==> src/rtl/cpu_types_pkg.sv <==
// Shared pipeline types: per-stage payload/control structs and their widths,
// plus a pointer-width helper used by the elastic stage buffers.
package cpu_types_pkg;

  // MEM/WB payload carried through the stage buffer as opaque bits.
  typedef struct packed {
    logic [31:0] dmemload;
    logic [31:0] alu_out;
    logic [31:0] addr;
    logic [26:0] npc;
    logic [4:0]  wsel;
  } mem_wb_data_t;

  // MEM/WB control bits; these are zeroed by the buffer when its output is invalid.
  typedef struct packed {
    logic reg_write;
    logic mem_to_reg;
    logic halt;
    logic lui;
  } mem_wb_ctrl_t;

  localparam int MEM_WB_DATA_W = $bits(mem_wb_data_t);
  localparam int MEM_WB_CTRL_W = $bits(mem_wb_ctrl_t);

  // Pointer width for a circular buffer; at least one bit even when depth is 1.
  function automatic int ptr_width(input int depth);
    return (depth > 1) ? $clog2(depth) : 1;
  endfunction

endpackage

==> src/rtl/pl_ptr_ctr.sv <==
// Wrap-around pointer: counts 0..DEPTH-1 on inc, returns to 0 on clr.
module pl_ptr_ctr #(
  parameter int W     = 1,
  parameter int DEPTH = 2
) (
  input  logic         CLK,
  input  logic         nRST,
  input  logic         clr,
  input  logic         inc,
  output logic [W-1:0] ptr
);

  localparam logic [W-1:0] LAST = W'(DEPTH - 1);

  // Pointer register: clear wins over increment, wrap after the last entry.
  // NOTE: sequential state uses non-blocking (<=) so all flops update together at the edge.
  always_ff @(posedge CLK or negedge nRST) begin
    if (!nRST) begin
      ptr <= '0;
    end else if (clr) begin
      ptr <= '0;
    end else if (inc) begin
      ptr <= (ptr == LAST) ? '0 : ptr + W'(1);
    end
  end

endmodule

==> src/rtl/pl_stage_buf.sv <==
// Elastic pipeline-stage register: DEPTH-entry circular skid buffer with a
// valid/ready handshake on both sides, synchronous flush and occupancy count.
// in_ready depends only on registered occupancy, so a downstream stall never
// ripples combinationally back to the upstream stage.
module pl_stage_buf
  import cpu_types_pkg::*;
#(
  parameter int DATA_W = MEM_WB_DATA_W,
  parameter int CTRL_W = MEM_WB_CTRL_W,
  parameter int DEPTH  = 2,
  parameter int CNT_W  = $clog2(DEPTH + 1)
) (
  input  logic              CLK,
  input  logic              nRST,
  input  logic              flush,
  input  logic              in_valid,
  output logic              in_ready,
  input  logic [DATA_W-1:0] in_data,
  input  logic [CTRL_W-1:0] in_ctrl,
  output logic              out_valid,
  input  logic              out_ready,
  output logic [DATA_W-1:0] out_data,
  output logic [CTRL_W-1:0] out_ctrl,
  output logic [CNT_W-1:0]  count
);

  localparam int PTR_W = ptr_width(DEPTH);

  typedef struct packed {
    logic [DATA_W-1:0] data;
    logic [CTRL_W-1:0] ctrl;
  } entry_t;

  entry_t           mem [DEPTH];
  logic [PTR_W-1:0] head;
  logic [PTR_W-1:0] tail;
  logic [CNT_W-1:0] count_q;
  logic             push;
  logic             pop;

  // Handshake status comes straight from the occupancy register.
  assign in_ready  = (count_q != CNT_W'(DEPTH));
  assign out_valid = (count_q != '0);
  assign count     = count_q;

  // Flush overrides both sides, so neither a push nor a pop is honoured with it.
  assign push = in_valid  & in_ready  & ~flush;
  assign pop  = out_valid & out_ready & ~flush;

  // Head entry is presented directly; control bits are masked while invalid.
  assign out_data = mem[head].data;
  assign out_ctrl = out_valid ? mem[head].ctrl : '0;

  pl_ptr_ctr #(
    .W     (PTR_W),
    .DEPTH (DEPTH)
  ) u_head (
    .CLK  (CLK),
    .nRST (nRST),
    .clr  (flush),
    .inc  (pop),
    .ptr  (head)
  );

  pl_ptr_ctr #(
    .W     (PTR_W),
    .DEPTH (DEPTH)
  ) u_tail (
    .CLK  (CLK),
    .nRST (nRST),
    .clr  (flush),
    .inc  (push),
    .ptr  (tail)
  );

  // Occupancy: +1 on push only, -1 on pop only, held when both or neither.
  always_ff @(posedge CLK or negedge nRST) begin
    if (!nRST) begin
      count_q <= '0;
    end else if (flush) begin
      count_q <= '0;
    end else begin
      case ({push, pop})
        2'b10:   count_q <= count_q + CNT_W'(1);
        2'b01:   count_q <= count_q - CNT_W'(1);
        default: count_q <= count_q;
      endcase
    end
  end

  // Entry storage: written at the tail on push, cleared only by reset.
  // NOTE: the storage is reset here so out_data is never X after reset; flush
  // leaves it alone because out_valid/out_ctrl already hide stale entries.
  always_ff @(posedge CLK or negedge nRST) begin
    if (!nRST) begin
      for (int i = 0; i < DEPTH; i++) begin
        mem[i] <= '0;
      end
    end else if (push) begin
      mem[tail] <= '{data: in_data, ctrl: in_ctrl};
    end
  end

endmodule

==> config.mk <==
export PLATFORM = asap7
export DESIGN_NAME = pl_stage_buf
export DESIGN_NICKNAME = d
export VERILOG_FILES = /design/src/rtl/cpu_types_pkg.sv /design/src/rtl/pl_ptr_ctr.sv /design/src/rtl/pl_stage_buf.sv
export SDC_FILE = /design/constraint.sdc
export NUM_CORES = 1
export LEC_CHECK = 0
export BUFFER_PORTS_ARGS = -buffer_cell BUFx2_ASAP7_75t_R
export CORE_AREA = 1 1 19 19.2
export CORNER = TC
export DETAILED_ROUTE_END_ITERATION = 12
export DIE_AREA = 0 0 20 20.2
export PLACE_DENSITY_LB_ADDON = 0.15
export SETUP_SLACK_MARGIN = 50.0
export SYNTH_ARGS = -nofsm -noshare
export SYNTH_HDL_FRONTEND = slang
export SYNTH_SLANG_ARGS = --single-unit
==> constraint.sdc <==
# times in ps, capacitances in fF
create_clock -name CLK -period 360 [get_ports CLK]
set_input_delay 18 -clock CLK [delete_from_list [all_inputs] [get_ports CLK]]
set_output_delay 18 -clock CLK [all_outputs]
set_load 5 [all_outputs]
==> results.json, run 1 <==
{
  "outcome": "finished, final reports clean",
  "vias": 18972,
  "drv_slew": 0,
  "startpoint_type": "flip-flop",
  "cts_made_buffers": 31,
  "holdPathStages": 6,
  "drtPass1Iterations": 4,
  "timing.fmax_ghz": 2.97,
  "use_m2": 0.350,
  "placed_cell_area_um2": 225,
  "cts_max_path_buffers": 3,
  "cp.arrival_ps": 318,
  "yosysWarnings": 1,
  "layout.area.seq_um2": 102,
  "hold_viol_final": 0,
  "final.setup_skew_ps": 3.26,
  "multi_input_area_um2": 82.7,
  "cp_max_fo": 10,
  "path_clk_slew_ps": 16,
  "drt_iter0_drc": 476,
  "synth_cell_types": 24,
  "final.min_clock_period_ps": 336,
  "syn_avg_cell_area_um2": 0.148,
  "p_leak_nw": 220,
  "final_cell_mix": "BUFx2, DFFASRHQNx1, TIEHIx1",
  "drive_gt1_frac": 0.509,
  "die-height_um": 20.2,
  "wl_m2_um": 1620,
  "worstMarginPinSlew_ps": 273,
  "hpwl_um": 2640,
  "grt_usage": 0.158,
  "busiest_layer": "M2",
  "yosysSeqAreaShare": 0.513,
  "power_density_mw_per_mm2": 10900,
  "wl_per_cell_um": 2.50,
  "required_ps": 342,
  "die_area_um2": 404,
  "fin_crit_sh": 0.934,
  "io_pins": 273,
  "grt_max_degree": 135,
  "route.detailed.drc": 0,
  "endpoint_kind": "output pin",
  "grt_first_pass_wirelength_um": 8320,
  "rsz0062_at_grt": "true",
  "area_growth_syn_to_layout_pct": 47.6,
  "min_to": "mem[22]",
  "antennaDiodeCount": 0,
  "fill_cells": 947,
  "wl_m4_um": 1090,
  "grt_pass1_vias": 15949,
  "gp_congestion": 0.560,
  "port_buffers": 272,
  "clock_sinks": 268,
  "die_w_um": 20,
  "setup_viol": 0,
  "routed_via_density": 7.34,
  "tritoncts": "built",
  "r2r-end": "mem[263]",
  "fp-row-count": 67,
  "min_from": "in_data[18]",
  "final_common_cell": "BUFx2",
  "cts_root_buf": "BUFx4",
  "initial_core_util": 0.610,
  "crit_type": "reg2out",
  "stdcell_area_um2": 292,
  "nets": 2569,
  "grt_use_m3": 0.344,
  "synth_cells": 1339,
  "gr-usage-m4": 0.0368,
  "r2r_slack_ps": 35,
  "slew_headroom": 0.148,
  "ys_ff_latch": 268,
  "wirelength_um": 6470,
  "ir_drop_uv": 3800,
  "hp-class": "in2reg",
  "ff2ff_path_depth": 4,
  "ant_nets": 0,
  "maxCapViolations": 0,
  "overflow": 0,
  "htreeDepth": 1,
  "reg2reg_from": "u_tail.ptr",
  "synth_area_um2": 198,
  "clock_latency_ps": 100,
  "totalNegativeSetupSlack_ps": 0,
  "coreArea_um2": 324,
  "routed-wl-m3_um": 3450
}
==> power by group <==
group          total [mW]  internal [mW]  switching, mW
clock network       0.737          0.418          0.318
registers            1.14          0.999          0.142
logic                1.31          0.636          0.672
total                3.19           2.05           1.13
==> routing by layer <==
metal	vias up	part of all wire
M7	-	0
M6	0	0.00015
M5	2	0.047
M4	320	0.17
M3	2360	0.53
M2	9916	0.25
M1	6374	-
==> area by class of cell <==
cell class / instances / share of cell area
Tap cell: 134 / 0.0134
Multi-Input combinational cell: 814 / 0.283
Inverter: 137 / 0.0208
Sequential cell: 268 / 0.348
Clock buffer: 49 / 0.0271
Timing Repair Buffer: 912 / 0.268
Tie cell: 268 / 0.0401
Clock inverter: 1 / 0.000250
==> worst max-delay path: stages (launching register included) <==
cell and delay, ps:
DFFASRHQNx1 60, BUFx6f 30, BUFx24 31, BUFx6f 25, NAND2x2 11, OA21x2 26
BUFx3 24
==> per-stage QoR <==
stage | hold slack [ps] | power (mW) | utilization | std cells | worst slack [ps]
4_1_cts | -47.0 | 3.05 | 0.849 | 2384 | 30.8
5_1_grt | -0.745 | 3.25 | 0.901 | 2583 | 11.5
3_3_place_gp | 36.3 | 2.10 | 0.694 | 1914 | 63.0
3_5_place_dp | 37.4 | 2.11 | 0.694 | 1914 | 56.9
6_report | 4.69 | 3.19 | 0.901 | 2583 | 23.7
2_1_floorplan | -3.16 | 1.91 | - | 1606 | 108
==> synth_stat cells (all sizes together) <==
cell type  count  area [µm²]
OA211          6       0.700
NOR3           1       0.160
OA21         131        13.4
OR3            1      0.0875
INV          137        6.05
AND3         134        11.7
TIEHI          1      0.0437
DFFASRHQN    268         102
AO21         267        24.4
BUF          120        11.9
NAND2        135        11.9
AND2           3       0.321
AOI21        135        15.7
==> flip-flops by register name, indices dropped and copies added, names as in the netlist <==
signal,cells
mem,264
count,2
u_head.ptr,1
u_tail.ptr,1
==> worst max-delay path by stage <==
stage / startpoint / to / slack [ps] / cells past startpoint
after floorplan: count[0] / mem[29] / 108 / 8
after global placement: count[0] / mem[129] / 63 / 5
after detailed placement: count[0] / mem[11] / 57 / 5
after CTS: u_head.ptr / out_ctrl[2] / 31 / 6
after global routing: u_head.ptr / out_data[93] / 12 / 6
final: u_head.ptr / out_data[109] / 24 / 6
==> logic make-up after synthesis <==
kind of cell / count (synthesis) / synth area share
and+or+nand+nor: 274 / 0.122
other: 1 / 0.000221
AOI/OAI and AO/OA: 539 / 0.274
buffers and inverters: 257 / 0.0907
DFF: 268 / 0.513
==> what timing repair did <==
| item | in CTS | in global routing |
|---|---|---|
| hold endpoints to repair | 393 | 181 |
| setup buffers | 7 | 16 |
| cloned | 15 | 5 |
| pin swaps | 47 | 9 |
| setup endpoints to repair | 132 | 283 |
| hold buffers | 398 | 178 |
(Power assumes the default switching activity.)
==> inputs of run 2 (changes only) <==
Settings changed: SETUP_SLACK_MARGIN 50.0 to 10.0.
==> results.json, run 2 (synthesis gave the netlist of run 1 again) <==
{
  "outcome": "finished with violations",
  "violations": "negative setup slack",
  "clock_latency_ps": 100,
  "slew_headroom": 0.130,
  "path_clk_slew_ps": 15,
  "pre_cts_ws_ps": 56.9,
  "startpoint_type": "flip-flop",
  "hpwl_um": 2640,
  "grt_max_degree": 135,
  "total_power_mw": 3.12,
  "wl_m2_um": 1580,
  "final_cell_mix": "BUFx2, DFFASRHQNx1, TIEHIx1",
  "grt_usage": 0.140,
  "clock_sinks": 268,
  "die_w_um": 20,
  "worst_slack_ps": -49.4,
  "regMostFlops": "mem",
  "routed_via_density": 7.06,
  "fp-row-count": 67,
  "io_pins": 273,
  "drtPass1Iterations": 4,
  "timing.fmax_ghz": 2.44,
  "wl_per_cell_um": 2.26,
  "placed_cell_area_um2": 225,
  "gp_congestion": 0.560,
  "final_common_cell": "BUFx2",
  "ant_nets": 0,
  "maxCapViolations": 0,
  "die_area_um2": 404,
  "worst_hold_slack_ps": 3.19,
  "drive_gt1_frac": 0.504,
  "power_density_mw_per_mm2": 10900,
  "stdcell_area_um2": 286,
  "largest_reg_flops": 264,
  "area_growth_syn_to_layout_pct": 44.3,
  "routed-wl-m3_um": 3200,
  "nets": 2618,
  "setup_viol": 76,
  "fin_crit_sh": 1.14,
  "endpoint_kind": "output pin",
  "ir_drop_uv": 3810,
  "cts_max_path_buffers": 3,
  "drv_slew": 0,
  "hold_viol_final": 0,
  "layoutNonFillerInstCount": 2632,
  "cp.arrival_ps": 391,
  "rsz0062_at_grt": "true",
  "port_buffers": 272,
  "p_leak_nw": 201,
  "wirelength_um": 5960,
  "htreeDepth": 1,
  "fill_cells": 1011,
  "die-height_um": 20.2,
  "wl_m4_um": 916,
  "hp-class": "in2reg",
  "route.detailed.drc": 0,
  "vias": 18593,
  "overflow": 0,
  "coreArea_um2": 324,
  "required_ps": 342,
  "crit_type": "reg2out",
  "cts_made_buffers": 31,
  "cts_root_buf": "BUFx4",
  "drt_iter0_drc": 627,
  "tritoncts": "built",
  "final.setup_skew_ps": 3.96,
  "antennaDiodeCount": 0,
  "worstMarginPinSlew_ps": 279,
  "grt_pass1_vias": 15442,
  "cp_max_fo": 64,
  "place_inst": 1914,
  "grt_first_pass_wirelength_um": 7550,
  "final.min_clock_period_ps": 409,
  "initial_core_util": 0.610
}
-- run 2: changes by cell type in the layout (fill, tap and decap cells not counted), sizes merged --
cell  delta
AND2     -1
BUF     +50
-- run 2: final timing paths --
kind | startpoint | to | slack (ps) | depth (start not counted)
min | flush | count[0] | 3 | 6
min reg2reg | mem[2] | mem[2] | 69 | 2
max | u_head.ptr | out_data[75] | -49 | 5
min in group asynchronous | nRST | mem[201] | 9 | 6
max in group asynchronous | nRST | mem[169] | 249 | 7
max reg2reg | count[0] | mem[243] | -7 | 6
-- run 2: area by class of cell --
type,instances,area (µm²),area share
Multi-Input combinational cell,813,80.3,0.281
Tap cell,134,3.91,0.0137
Tie cell,268,11.7,0.0410
Sequential cell,268,102,0.356
Clock buffer,49,7.92,0.0277
Timing Repair Buffer,962,74.1,0.259
Clock inverter,1,0.0729,0.000255
Inverter,137,6.08,0.0213
-- run 2: repair_timing --
action,4_1_cts,5_1_grt
hold buffers,394,267
setup buffers,2,2
cloned,1,2
hold endpoints to repair,393,268
pin swaps,0,23
setup endpoints to repair,116,108
-- run 2: power by group --
group / total [mW] / switching (mW) / internal, mW
Sequential: 1.13 / 0.132 / 0.999
Clock: 0.730 / 0.312 / 0.418
Combinational: 1.26 / 0.657 / 0.601
Total: 3.12 / 1.10 / 2.02
-- run 2: critical path, cell delays in order (launching register included) --
cell,delay (ps)
DFFASRHQNx1,55
BUFx3,26
BUFx24,30
NAND2x1,48
OA21x2,29
BUFx2,28
-- run 2: metal layers --
metal	up-vias	global-route usage
M6	0	0
M1	6471	-
M3	2137	0.299
M5	2	0.0349
M2	9711	0.316
M7	-	0
M4	272	0.0340
-- run 2: stage by stage --
stage	setup TNS [ps]	utilization
5_1_grt	-2814	0.881
2_1_floorplan	0	-
4_1_cts	0	0.809
6_report	-2030	0.881
3_3_place_gp	0	0.694
3_5_place_dp	0	0.694
==> inputs of run 3 (changes only) <==
Settings changed: BUFFER_PORTS_ARGS -buffer_cell BUFx2_ASAP7_75t_R to default, CORE_AREA 1 1 19 19.2 to 1 1 18.2 18.4, DIE_AREA 0 0 20 20.2 to 0 0 19.2 19.4, DONT_BUFFER_PORTS from default to 1.
==> results.json, run 3 (synthesis gave the netlist of run 1 again) <==
{
  "stdcell_area_um2": 273,
  "initial_core_util": 0.667,
  "cp.arrival_ps": 448,
  "final_util": 0.919,
  "setup_viol": 8,
  "htreeDepth": 1,
  "ir_drop_uv": 3580,
  "place_inst": 1632,
  "area_growth_syn_to_layout_pct": 37.8,
  "drv_slew": 0,
  "final.setup_skew_ps": 9.68,
  "clock_sinks": 268,
  "netSwitchingPower_mw": 1.11,
  "grt_pass1_vias": 13263,
  "startpoint_type": "flip-flop",
  "outcome": "finished with violations",
  "wl_per_cell_um": 2.59,
  "violations": "negative hold slack, negative setup slack",
  "wirelength_um": 6320,
  "grt_first_pass_wirelength_um": 6810,
  "pwr-share-seq": 0.384,
  "comb_power_share": 0.407,
  "worst_hold_slack_ps": -46.9,
  "grt_max_degree": 225,
  "nets": 2443,
  "overflow": 0,
  "die-height_um": 19.4,
  "regMostFlops": "mem",
  "pre_cts_ws_ps": 52.1,
  "die_area_um2": 372,
  "drt_iter0_drc": 576,
  "rsz0062_at_grt": "true",
  "path_clk_slew_ps": 17,
  "placed_cell_area_um2": 204,
  "ant_nets": 0,
  "route.detailed.drc": 0,
  "worst_slack_ps": -7.53,
  "vias": 18563,
  "grt_usage": 0.138,
  "p_int_mw": 1.86,
  "cts_root_buf": "BUFx4",
  "coreArea_um2": 297,
  "slew_headroom": 0.231,
  "tritoncts": "built",
  "endpoint_kind": "flip-flop",
  "final.min_clock_period_ps": 368,
  "gp_congestion": 0.565,
  "drive_gt1_frac": 0.470,
  "required_ps": 441,
  "cp_top_family": "buffers and inverters",
  "critPathMaxStageDelay_ps": 73,
  "cts_max_path_buffers": 3,
  "clock_power_share": 0.209,
  "crit_buf_inv": 4,
  "cp_common_cell": "BUFx2",
  "final_cell_mix": "BUFx2, DFFASRHQNx1, TIEHIx1",
  "fill_cells": 733,
  "p_leak_nw": 198,
  "cts_made_buffers": 31,
  "fp-row-count": 64,
  "final_common_cell": "BUFx2",
  "crit_type": "reg2reg",
  "cp_cell_sequence": "INVx4 -> OA211x2 -> BUFx12f -> AND3x1 -> BUFx2 -> AO21x1 -> BUFx2",
  "cp_slowest_cell": "DFFASRHQNx1",
  "worstMarginPinSlew_ps": 246,
  "power_density_mw_per_mm2": 10900,
  "layoutNonFillerInstCount": 2443,
  "hp-class": "in2reg",
  "die_w_um": 19.2,
  "clock_latency_ps": 105,
  "timing.fmax_ghz": 2.72,
  "multi_input_area_um2": 81.0,
  "antennaDiodeCount": 0,
  "hpwl_um": 2460,
  "fin_crit_sh": 1.02,
  "port_buffers": 0,
  "drtPass1Iterations": 6,
  "io_pins": 273,
  "cp_max_fo": 110,
  "routed_via_density": 7.60,
  "p_sw_frac": 0.373,
  "hold_viol_final": 169,
  "largest_reg_flops": 264,
  "layout.area.seq_um2": 102,
  "maxCapViolations": 0
}
[run 3: final cells by class]
cell class / count / area share
Tie cell: 268 / 0.0430
Inverter: 137 / 0.0223
Tap cell: 128 / 0.0137
Multi-Input combinational cell: 813 / 0.297
Clock buffer: 42 / 0.0224
Timing Repair Buffer: 787 / 0.229
Sequential cell: 268 / 0.373
[run 3: final timing paths]
kind                             start       end  slack [ps]  cells past startpoint
max                           count[0]  mem[106]          -8                      7
min                        in_data[73]   mem[77]         -47                      3
max reg2reg                   count[0]  mem[106]          -8                      7
min reg2reg                    mem[47]   mem[47]          70                      2
max in group asynchronous         nRST  mem[172]         255                      5
min in group asynchronous         nRST  mem[193]         -32                      4
[run 3: power groups by stage]
| stage | clock network, mW | logic, mW | registers (mW) |
|---|---|---|---|
| after detailed placement | 0 | 0.828 | 1.13 |
| after CTS | 0.600 | 0.979 | 1.11 |
| after global routing | 0.641 | 1.24 | 1.14 |
| after floorplan | 0 | 0.790 | 1.12 |
| final | 0.621 | 1.21 | 1.14 |
| after global placement | 0 | 0.820 | 1.12 |
[run 3: metrics by stage]
stage	setup TNS, ps	power, mW
after floorplan	0	1.91
after global placement	0	1.94
after detailed placement	0	1.96
after CTS	0	2.69
after global routing	-95.7	3.02
final	-34.9	2.97
[run 3: layer usage]
layer / global-route usage / routed length [µm]
M2: 0.316 / 1490
M3: 0.281 / 3350
M4: 0.0469 / 1170
M5: 0.0368 / 307
M6: 0 / 5
M7: 0 / 1
[run 3: what timing repair did]
action,in CTS,in global routing
endpoints found under the hold margin,536,286
setup endpoints to repair,0,128
hold buffers,339,409
setup buffers,0,10
[run 3: worst reg2reg max path: stages, from the launching register on]
cell and delay (ps):
DFFASRHQNx1 73, INVx4 22, OA211x2 47, BUFx12f 34, AND3x1 110, BUFx2 22
AO21x1 16, BUFx2 20
